### config.mk
export PLATFORM = ihp-sg13g2
export DESIGN_NAME = vector_mem_unit
export DESIGN_NICKNAME = d
export VERILOG_FILES = /design/src/rtl/cvp14_pkg.sv /design/src/rtl/vmu_addr_gen.sv /design/src/rtl/vector_mem_unit.sv
export SDC_FILE = /design/constraint.sdc
export NUM_CORES = 1
export LEC_CHECK = 0
export BUFFER_PORTS_ARGS = -buffer_cell sg13g2_buf_2
export CORE_ASPECT_RATIO = 0.5
export CORE_MARGIN = 30
export CORE_UTILIZATION = 40
export DETAILED_ROUTE_END_ITERATION = 12
export PLACE_DENSITY = 0.67
export SKIP_LAST_GASP = 1
export SYNTH_ARGS = -nofsm -noshare
export SYNTH_HDL_FRONTEND = slang
export SYNTH_SLANG_ARGS = --single-unit
### constraint.sdc
create_clock -name clk -period 1.5 [get_ports clk]
set_clock_uncertainty 0.05 [all_clocks]
set_input_delay 0.3 -clock clk [delete_from_list [all_inputs] [get_ports clk]]
set_output_delay 0.3 -clock clk [all_outputs]
set_load 0.02 [all_outputs]
### src/rtl/cvp14_pkg.sv
// Shared CVP14 definitions for the vector memory stage: sizes, opcodes, FSM states, latched request.
// Also provides the CVP14_LANE(vec, i) macro selecting the 16-bit lane i of a packed vector.
package cvp14_pkg;
  localparam int DATA_W     = 16;
  localparam int LANES      = 16;
  localparam int ADDR_W     = 16;
  localparam int VEC_W      = DATA_W * LANES;
  localparam int LANE_CNT_W = 4;

  localparam logic [3:0] OP_NOP = 4'b0000;
  localparam logic [3:0] OP_VLD = 4'b0100;
  localparam logic [3:0] OP_VST = 4'b0101;

  typedef enum logic [2:0] {
    IDLE,
    STORE,
    LOAD,
    DRAIN,
    DONE
  } vmu_state_t;

  typedef struct packed {
    logic [2:0]       dst;
    logic [VEC_W-1:0] wdata;
  } vmu_req_t;
endpackage

`ifndef CVP14_LANE
`define CVP14_LANE(vec, i) vec[(i)*cvp14_pkg::DATA_W +: cvp14_pkg::DATA_W]
`endif

### src/rtl/vmu_addr_gen.sv
// Lane counter plus base/stride accumulator; addr is valid the cycle after start, advances on step.
// No backpressure of its own: the owning FSM decides when to step.
module vmu_addr_gen
  import cvp14_pkg::*;
(
  input  logic                  clk,
  input  logic                  rst_n,
  input  logic                  start,
  input  logic                  step,
  input  logic [ADDR_W-1:0]     base,
  input  logic [ADDR_W-1:0]     stride,
  output logic [ADDR_W-1:0]     addr,
  output logic [LANE_CNT_W-1:0] lane,
  output logic                  last_lane
);
  logic [ADDR_W-1:0] stride_q;

  // Accumulating the stride keeps the adder narrow; the sum wraps naturally mod 2^ADDR_W.
  always_ff @(posedge clk or negedge rst_n) begin
    if (!rst_n) begin
      addr     <= '0;
      lane     <= '0;
      stride_q <= '0;
    end else if (start) begin
      addr     <= base;
      lane     <= '0;
      stride_q <= stride;
    end else if (step) begin
      addr <= addr + stride_q;
      lane <= lane + LANE_CNT_W'(1);
    end
  end

  assign last_lane = (lane == LANE_CNT_W'(LANES - 1));
endmodule

### src/rtl/vector_mem_unit.sv
// Vector load/store sequencer: VST done at T+17, VLD done+ld_valid at T+18; req_ready low while busy.
// VMU_STRIDE_EN adds req_stride (lane i at base+i*stride); otherwise lanes are contiguous.
module vector_mem_unit
  import cvp14_pkg::*;
(
  input  logic              clk,
  input  logic              rst_n,
  input  logic              req_valid,
  output logic              req_ready,
  input  logic [3:0]        req_opcode,
  input  logic [ADDR_W-1:0] req_addr,
  input  logic [VEC_W-1:0]  req_wdata,
  input  logic [2:0]        req_dst,
`ifdef VMU_STRIDE_EN
  input  logic [ADDR_W-1:0] req_stride,
`endif
  output logic [ADDR_W-1:0] mem_addr,
  output logic              mem_re,
  output logic              mem_we,
  output logic [DATA_W-1:0] mem_wdata,
  input  logic [DATA_W-1:0] mem_rdata,
  output logic              ld_valid,
  output logic [VEC_W-1:0]  ld_data,
  output logic [2:0]        ld_dst,
  output logic              done
);
  vmu_state_t            state;
  vmu_req_t              req_q;
  logic                  accept;
  logic                  step;
  logic [ADDR_W-1:0]     stride;
  logic [ADDR_W-1:0]     gen_addr;
  logic [LANE_CNT_W-1:0] lane;
  logic                  last_lane;
  logic                  rd_pend;
  logic [LANE_CNT_W-1:0] rd_lane;

`ifdef VMU_STRIDE_EN
  assign stride = req_stride;
`else
  assign stride = ADDR_W'(1);
`endif

  // Unknown opcodes are never handshaken, so they leave no trace in the unit.
  assign accept = req_valid && req_ready && (req_opcode == OP_VLD || req_opcode == OP_VST);
  assign step   = mem_we | mem_re;

  vmu_addr_gen u_addr_gen (
    .clk       (clk),
    .rst_n     (rst_n),
    .start     (accept),
    .step      (step),
    .base      (req_addr),
    .stride    (stride),
    .addr      (gen_addr),
    .lane      (lane),
    .last_lane (last_lane)
  );

  always_ff @(posedge clk or negedge rst_n) begin
    if (!rst_n) begin
      state     <= IDLE;
      req_ready <= 1'b1;
      mem_we    <= 1'b0;
      mem_re    <= 1'b0;
      done      <= 1'b0;
      ld_valid  <= 1'b0;
      ld_dst    <= '0;
      req_q     <= '0;
    end else begin
      case (state)
        IDLE: begin
          if (accept) begin
            req_q     <= '{dst: req_dst, wdata: req_wdata};
            req_ready <= 1'b0;
            if (req_opcode == OP_VST) begin
              state  <= STORE;
              mem_we <= 1'b1;
            end else begin
              state  <= LOAD;
              mem_re <= 1'b1;
            end
          end
        end
        STORE: begin
          if (last_lane) begin
            state  <= DONE;
            mem_we <= 1'b0;
            done   <= 1'b1;
          end
        end
        LOAD: begin
          if (last_lane) begin
            state  <= DRAIN;
            mem_re <= 1'b0;
          end
        end
        // The last read's data arrives here, so completion is signalled one cycle later than a store.
        DRAIN: begin
          state    <= DONE;
          done     <= 1'b1;
          ld_valid <= 1'b1;
          ld_dst   <= req_q.dst;
        end
        DONE: begin
          state     <= IDLE;
          done      <= 1'b0;
          ld_valid  <= 1'b0;
          req_ready <= 1'b1;
        end
        default: begin
          state     <= IDLE;
          mem_we    <= 1'b0;
          mem_re    <= 1'b0;
          done      <= 1'b0;
          ld_valid  <= 1'b0;
          req_ready <= 1'b1;
        end
      endcase
    end
  end

  // Read data trails its strobe by one cycle; track which lane it belongs to.
  always_ff @(posedge clk or negedge rst_n) begin
    if (!rst_n) begin
      rd_pend <= 1'b0;
      rd_lane <= '0;
      ld_data <= '0;
    end else begin
      rd_pend <= mem_re;
      rd_lane <= lane;
      if (rd_pend) begin
        `CVP14_LANE(ld_data, rd_lane) <= mem_rdata;
      end
    end
  end

  assign mem_addr  = step ? gen_addr : '0;
  assign mem_wdata = mem_we ? `CVP14_LANE(req_q.wdata, lane) : '0;
endmodule

==> key figures, run 1 <==
Status
  • Result of the run: complete, but fails checks
  • Failing checks: fanout limit, setup timing

CTS
  • Clock insertion delay at the later pin of the skew report: between 0.3 and 0.4 ns
  • Clock Root Buffer: buf_16
  • TritonCTS clock tree: built
  • Number of clock sinks seen by CTS: 552
  • Number of levels in the clock H-tree: 4
  • Clock edge transition at the registers on the reported setup and hold paths: approximately 0.02 ns
  • Clock buffer depth: 3
  • Number of hold-repair buffers added at the cts stage: 0
  • Number of CTS-inserted buffers: between 80 and 90

Worst setup path
  • Type of origin of the critical path: flop
  • Data arrival time of the critical path: ~1.5 ns
  • R2R Setup Slk: roughly 0.13 ns
  • First element of the critical path: u_addr_gen.lane[2]
  • Required @ worst endpoint: between 1 and 1.5 ns
  • Worst Path Max Fanout: 6
  • Critical register-to-register path startpoint: req_ready
  • Destination of the worst register-to-register timing path: req_q[238]
  • Number of cell instances on the worst register-to-register path: 10
  • Worst Setup End Kind: output pin
  • Capturing instance or port of the critical path: mem_wdata[14]
  • WS Path Type: flop to output pin

Die
  • Overall die area: between 0.15 and 0.2 mm²
  • # Taps: 0
  • Die X-Extent: around 530 µm
  • Starting density of the core: 0.406
  • DIE HEIGHT: ~300 µm
  • Top-Level Pins: roughly 590
  • Placeable core region: roughly 0.11 mm²
  • Number of cell rows: 61

Logic synthesis
  • Leading cell types by total area after synthesis: dfrbpq_1, mux2_1, mux4_1
  • Synthesized area divided by synthesized cell count: 28.1 µm²
  • Yosys top cell area share: 0.619
  • Count of state elements after synthesis: 552
  • Net count of the mapped netlist: around 1900
  • Fraction of the yosys area taken by sequential cells: 0.619
  • Instance count of the mapped netlist: 1556
  • Top cell type by total area after synthesis: dfrbpq_1
  • Cell variety after synth: 30
  • Cell area after synthesis: about 0.044 mm²
  • Yosys synthesis warning count: 1

Drt
  • 1st-pass router iterations: 4
  • Routed via count: between 15000 and 20000
  • Detail Route Antenna Nets: 0
  • Metal4 wirelength from detailed routing: 1790 µm
  • Metal3 Routed Length: about 43000 µm
  • Uppermost layer routed: Metal4
  • Wire length the detailed router placed on Metal2: roughly 70000 µm
  • Total wire length after detailed routing: approximately 110000 µm
  • Count of routing violations after the opening detailed-route iteration: around 800
  • Routed wire length per instance: approximately 47 µm
  • Number of remaining DRC errors: 0
  • Vias per cell: approximately 6.5

Timing
  • Final-layout setup total negative slack: -5.33 ns
  • Period utilization: 1.25
  • Max Clk Rate: ~530 MHz
  • Number of max-fanout violations in the final report: 1
  • Post-route worst hold slack: just under 0.09 ns
  • Actual slew at the worst max-slew pin: about 0.35 ns
  • Tmin final: ~1.9 ns
  • Count of endpoints failing hold in the final timing report: 0
  • Relative slew margins: 0.862
  • Final setup violation count: 16
  • Unrepaired setup endpoints after global routing: true
  • Final Max Slew Viols: 0
  • Final Worst Setup Slack: -0.382 ns

Global route
  • First-pass GRT wire length: 155000 µm
  • GR Overflow Total: 0
  • Maximum number of pins on one net before global-route repair: 17
  • Via count of the first global-routing pass: around 17000
  • Overall fraction of global-route tracks in use: 0.0914
  • Antenna violations before repair: 0

Worst hold path
  • Hold Path Origin: req_addr[4]
  • HP Class: input port to flop
  • Worst Hold Path Cells: 3

Placed design
  • Setup slack after placement: -0.234 ns
  • Placer's final routability congestion estimate: between 0.5 and 0.6
  • Detailed placement HPWL: 94300 µm
  • Count of buffers inserted at the top-level ports: roughly 590

Cells and area
  • Synth-to-Final Area Change: 27.4%
  • Ant diodes: 0
  • Layout net count: 2707
  • Proportion of layout cells with a drive suffix above 1: 0.361

Run
  • Max_cap viols: 0

Power
  • Max rail drop VDD: ~13000 µV
  • Power density over the cells: between 1000 and 1500 mW/mm²
  • Leak Pwr: 3.78 µW
-- power breakdown --
part           switching, µW  total [µW]  internal, µW
logic                   8360       18600         10200
registers               3130       33100         30000
clock network           4590       14000          9380
total                  16100       65600         49500
-- layer usage --
| layer | vias up | global-route usage |
|---|---|---|
| Metal4 | 0 | 0.000999 |
| Metal2 | 7645 | 0.253 |
| Metal3 | 222 | 0.125 |
| Metal1 | 7777 | - |
| Metal5 | - | 0 |
-- cells in the mapped netlist, drive strengths merged --
library cell,instances
mux4,73
nor2,26
mux2,526
and4,1
or2,3
nand3,7
nor3,11
and3,1
o21ai,29
nand3b,2
a221oi,3
inv,7
nand4,13
nand2b,6
nor2b,39
nor4,4
nand2,29
xor2,12
xnor2,8
dfrbpq,552
and2,42
a21oi,7
buf,155
-- state kept, by name (all words and copies together) (netlist names) --
register and flops:
req_q 259, ld_data 256, u_addr_gen.addr 16, rd_lane 4
u_addr_gen.lane 4, ld_dst 3, state 3, done 1
ld_valid 1, mem_re 1, mem_we 1, rd_pend 1
req_ready 1, u_addr_gen.stride_q 1
-- metrics by stage --
step | std cells | total power (µW) | util | area, µm²
global route | 2418 | 67900 | 0.517 | 55600
CTS | 2415 | 65700 | 0.514 | 55400
finish | 2418 | 65600 | 0.517 | 55600
floorplan | 1556 | 43800 | - | 43700
global placement | 2312 | 51300 | 0.472 | 50800
detailed placement | 2315 | 51500 | 0.472 | 50800
-- worst max-delay path: stages (launching register included) --
cell and delay [ns]:
dfrbpq_2 0.20, buf_4 0.11, buf_4 0.12, buf_2 0.11, mux4_1 0.24, mux4_1 0.22, and2_1 0.09, buf_2 0.11
-- how the worst min path moves through the flow --
| stage | endpoint | slack, ns |
|---|---|---|
| floorplan | rd_lane[0] | 0.14 |
| global placement | ld_valid | 0.23 |
| detailed placement | done | 0.23 |
| CTS | u_addr_gen.addr[4] | 0.02 |
| global route | req_q[12] | 0.02 |
| finish | u_addr_gen.addr[4] | 0.09 |
-- area by class of cell --
cell class	count	area, µm²
clock buffer	97	4400
fill	5492	52000
inverter	7	39.9
multi-input combinational	842	14700
sequential	552	27000
timing repair buffer	920	9470
-- cell usage in the layout, fill, tap and decap left out, types with 15 or more instances in the layout --
master    Yosys  final
and2_1       42     36
nor2_1       23     23
mux4_1       73     73
buf_4        19     15
o21ai_1      29     29
dfrbpq_1    552    548
buf_16        2    105
buf_8        32     73
buf_2        61    657
nor2b_1      39     39
buf_1        41    167
mux2_1      526    526
nand2_1      29     29
-- cells by family after synthesis --
kind of cell,synth area share
AO/OA/AOI/OAI,0.00847
AND/OR/NAND/NOR,0.0378
XOR/XNOR,0.00664
buffers and inverters,0.0461
flip-flops,0.619
multiplexers,0.282
-- repair_timing --
| item | in CTS | in global routing |
|---|---|---|
| pin swaps | 4 | 3 |
| setup endpoints to repair | 35 | 34 |
| resized for setup | 17 | 31 |
| setup buffers | 3 | 4 |
(Power assumes the default switching activity.)
==> run 2: changes to the inputs <==
clock period = 1.8 ns   (was 1.5 ns; I/O delays follow)
==> run 2 against run 1 <==
Effect of this change: the flow still finishes with violations (fanout limit, setup timing); worst hold slack gained 0.059 ns; non-clock buffer count shrank 44; critical path depth is the same; register-to-register slack gained 0.06 ns; cell area shrank 1.7%; die area is the same; setup slack gained 0.23 ns; cell count shrank 1.8%; combinational power shrank 18%; via count shrank 2.0%.
==> key figures, run 2 (synthesis results as in run 1) <==
Status
  • Result of the run: complete, but fails checks
  • Failing checks: fanout limit, setup timing

Cells and area
  • Layout net count: 2663 (-1.6%)
  • Biggest registers after layout: req_q x259, ld_data x256, u_addr_gen.addr x16
  • Commonest non-fill, non-tap cells in the layout: buf_2, dfrbpq_1, mux2_1
  • Proportion of layout cells with a drive suffix above 1: 0.344 (-0.0169)
  • Most common library cell in the layout ignoring fill and taps: buf_2
  • Largest register by flop count: req_q
  • Cell area after layout: 0.0547 mm² (-1.7%)
  • Synth-to-Final Area Change: 25.2%
  • Number of flip-flops in the largest register: 259 (unchanged)
  • Ant diodes: 0 (unchanged)

Drt
  • Routed wire length per instance: 47.4 µm (+0.15%)
  • Vias per cell: 6.46 (-0.17%)
  • 1st-pass router iterations: 4 (unchanged)
  • Number of remaining DRC errors: 0 (unchanged)
  • Metal3 Routed Length: 41100 µm (-4.0%)
  • Count of routing violations after the opening detailed-route iteration: 882 (+9.7%)
  • Detail Route Antenna Nets: 0 (unchanged)
  • Routed via count: 15333 (-2.0%)
  • Wire length the detailed router placed on Metal2: 69900 µm (about the same)
  • Total wire length after detailed routing: 113000 µm (-1.7%)
  • Metal4 wirelength from detailed routing: 1610 µm (-9.8%)

Worst setup path
  • Required @ worst endpoint: 1.39 ns (+0.24 ns)
  • WS Path Type: flop to output pin
  • Worst Setup End Kind: output pin
  • Type of origin of the critical path: flop
  • Worst Path Max Fanout: 5 (-1)
  • Data arrival time of the critical path: 1.54 ns (about the same)

Timing
  • Actual slew at the worst max-slew pin: 0.737 ns (+0.391 ns)
  • Count of endpoints failing hold in the final timing report: 0 (unchanged)
  • Final Worst Setup Slack: -0.149 ns (+0.232 ns)
  • Tmin final: ~2 ns
  • Final-layout setup total negative slack: -1.07 ns (+4.26 ns)
  • Period utilization: 1.08
  • Final setup violation count: 15 (-1)
  • Number of max-fanout violations in the final report: 1 (unchanged)
  • Unrepaired setup endpoints after global routing: true
  • Relative slew margins: 0.706 (-0.156)
  • Max Clk Rate: between 500 and 600 MHz
  • Final Max Slew Viols: 0 (unchanged)

Global route
  • GR Overflow Total: 0 (unchanged)
  • First-pass GRT wire length: 154000 µm (-0.73%)
  • Overall fraction of global-route tracks in use: 0.0899 (-0.00156)
  • Via count of the first global-routing pass: 16839 (-0.66%)
  • Maximum number of pins on one net before global-route repair: 17 (unchanged)
  • Antenna violations before repair: 0 (unchanged)

CTS
  • Number of clock sinks seen by CTS: 552 (unchanged)
  • Clock edge transition at the registers on the reported setup and hold paths: 0.03 ns (about the same)
  • Number of levels in the clock H-tree: 4 (unchanged)
  • Number of CTS-inserted buffers: 86 (unchanged)
  • Clock buffer depth: 3 (unchanged)
  • TritonCTS clock tree: built
  • Clock insertion delay at the later pin of the skew report: 0.33 ns (about the same)
  • Clock Root Buffer: buf_16

Die
  • Die X-Extent: 527 µm (unchanged)
  • # Taps: 0 (unchanged)
  • Top-Level Pins: 594 (unchanged)
  • Placeable core region: 0.108 mm² (unchanged)
  • DIE HEIGHT: 294 µm (unchanged)
  • Starting density of the core: 0.406 (unchanged)
  • Number of cell rows: 61 (unchanged)
  • Overall die area: 0.155 mm² (unchanged)

Placed design
  • Count of buffers inserted at the top-level ports: 593 (unchanged)
  • Placer's final routability congestion estimate: 0.552 (-0.22%)
  • Placed inst area: 0.0498 mm² (-2.0%)
  • Detailed placement HPWL: 92000 µm (-2.4%)

Worst hold path
  • HP Class: input port to flop

Power
  • Combinational power share: 0.282 (about the same)
  • Clock network power share: 0.215 (+0.002)
  • Internal power component: 41100 µW (-17%)
  • Seq pwr share: 0.503 (about the same)
  • Switching power total: 13200 µW (-18%)
  • Fraction of power spent switching nets: 0.244 (-0.00118)
  • Leak Pwr: 3.81 µW (+0.73%)
  • Power density over the cells: 993 mW/mm² (-16%)
  • Max rail drop VDD: 11300 µV (-15%)

Run
  • Max_cap viols: 0 (unchanged)
run 2: power by group through the flow:
| stage | clock (µW) | combinational, µW | sequential [µW] |
|---|---|---|---|
| floorplan | 0 | 8400 | 28100 |
| global placement | 0 | 15000 | 27400 |
| detailed placement | 0 | 15100 | 27400 |
| CTS | 11700 | 15600 | 27400 |
| global route | 12200 | 16400 | 27800 |
| finish | 11700 | 15300 | 27300 |
run 2: layout make-up:
class	count	area, µm²
Sequential cell	552	27000
Multi-Input combinational cell	842	14700
Fill cell	5569	53000
Timing Repair Buffer	876	8550
Inverter	7	39.9
Clock buffer	97	4400
run 2: critical path: stages (launching register included):
cell	delay, ns
dfrbpq_2	0.20
buf_8	0.10
buf_16	0.08
mux4_1	0.26
mux2_1	0.16
o21ai_1	0.20
a21oi_1	0.08
buf_2	0.13
run 2: metal layers:
| layer | GRT usage | vias to the layer above | share of wire |
|---|---|---|---|
| Metal5 | 0 | - | 0 |
| Metal4 | 0.000270 | 0 | 0.014 |
| Metal3 | 0.122 | 191 | 0.36 |
| Metal2 | 0.252 | 7446 | 0.62 |
| Metal1 | - | 7696 | - |
run 2: timing repair:
item / 4_1_cts / 5_1_grt
resized for setup: 45 / 5
hold buffers: 0 / 0
pin swaps: 3 / 3
setup buffers: 9 / 0
endpoints found under the setup margin: 16 / 16
run 2: worst paths after layout:
path / start / to / slack, ns / cells past startpoint
worst max-delay path: u_addr_gen.lane[2] / mem_wdata[2] / -0.15 / 7
worst min-delay path: req_addr[2] / u_addr_gen.addr[2] / 0.15 / 3
worst max register to register: req_ready / req_q[40] / 0.19 / 8
worst min register to register: ld_valid / ld_valid / 0.24 / 2
max in group asynchronous: rst_n / req_q[167] / 0.74 / 4
min in group asynchronous: rst_n / ld_data[95] / 0.42 / 2
run 2: through the flow:
step	utilization	total power, µW	std cells	hold WS, ns	setup slack (ns)
6_report	0.508	54300	2374	0.146	-0.149
5_1_grt	0.508	56300	2374	0.0911	-0.235
4_1_cts	0.508	54700	2374	0.0799	-0.184
3_5_place_dp	0.463	42600	2268	0.227	-0.123
3_3_place_gp	0.463	42400	2268	0.230	-0.108
2_1_floorplan	-	36500	1556	0.142	0.271
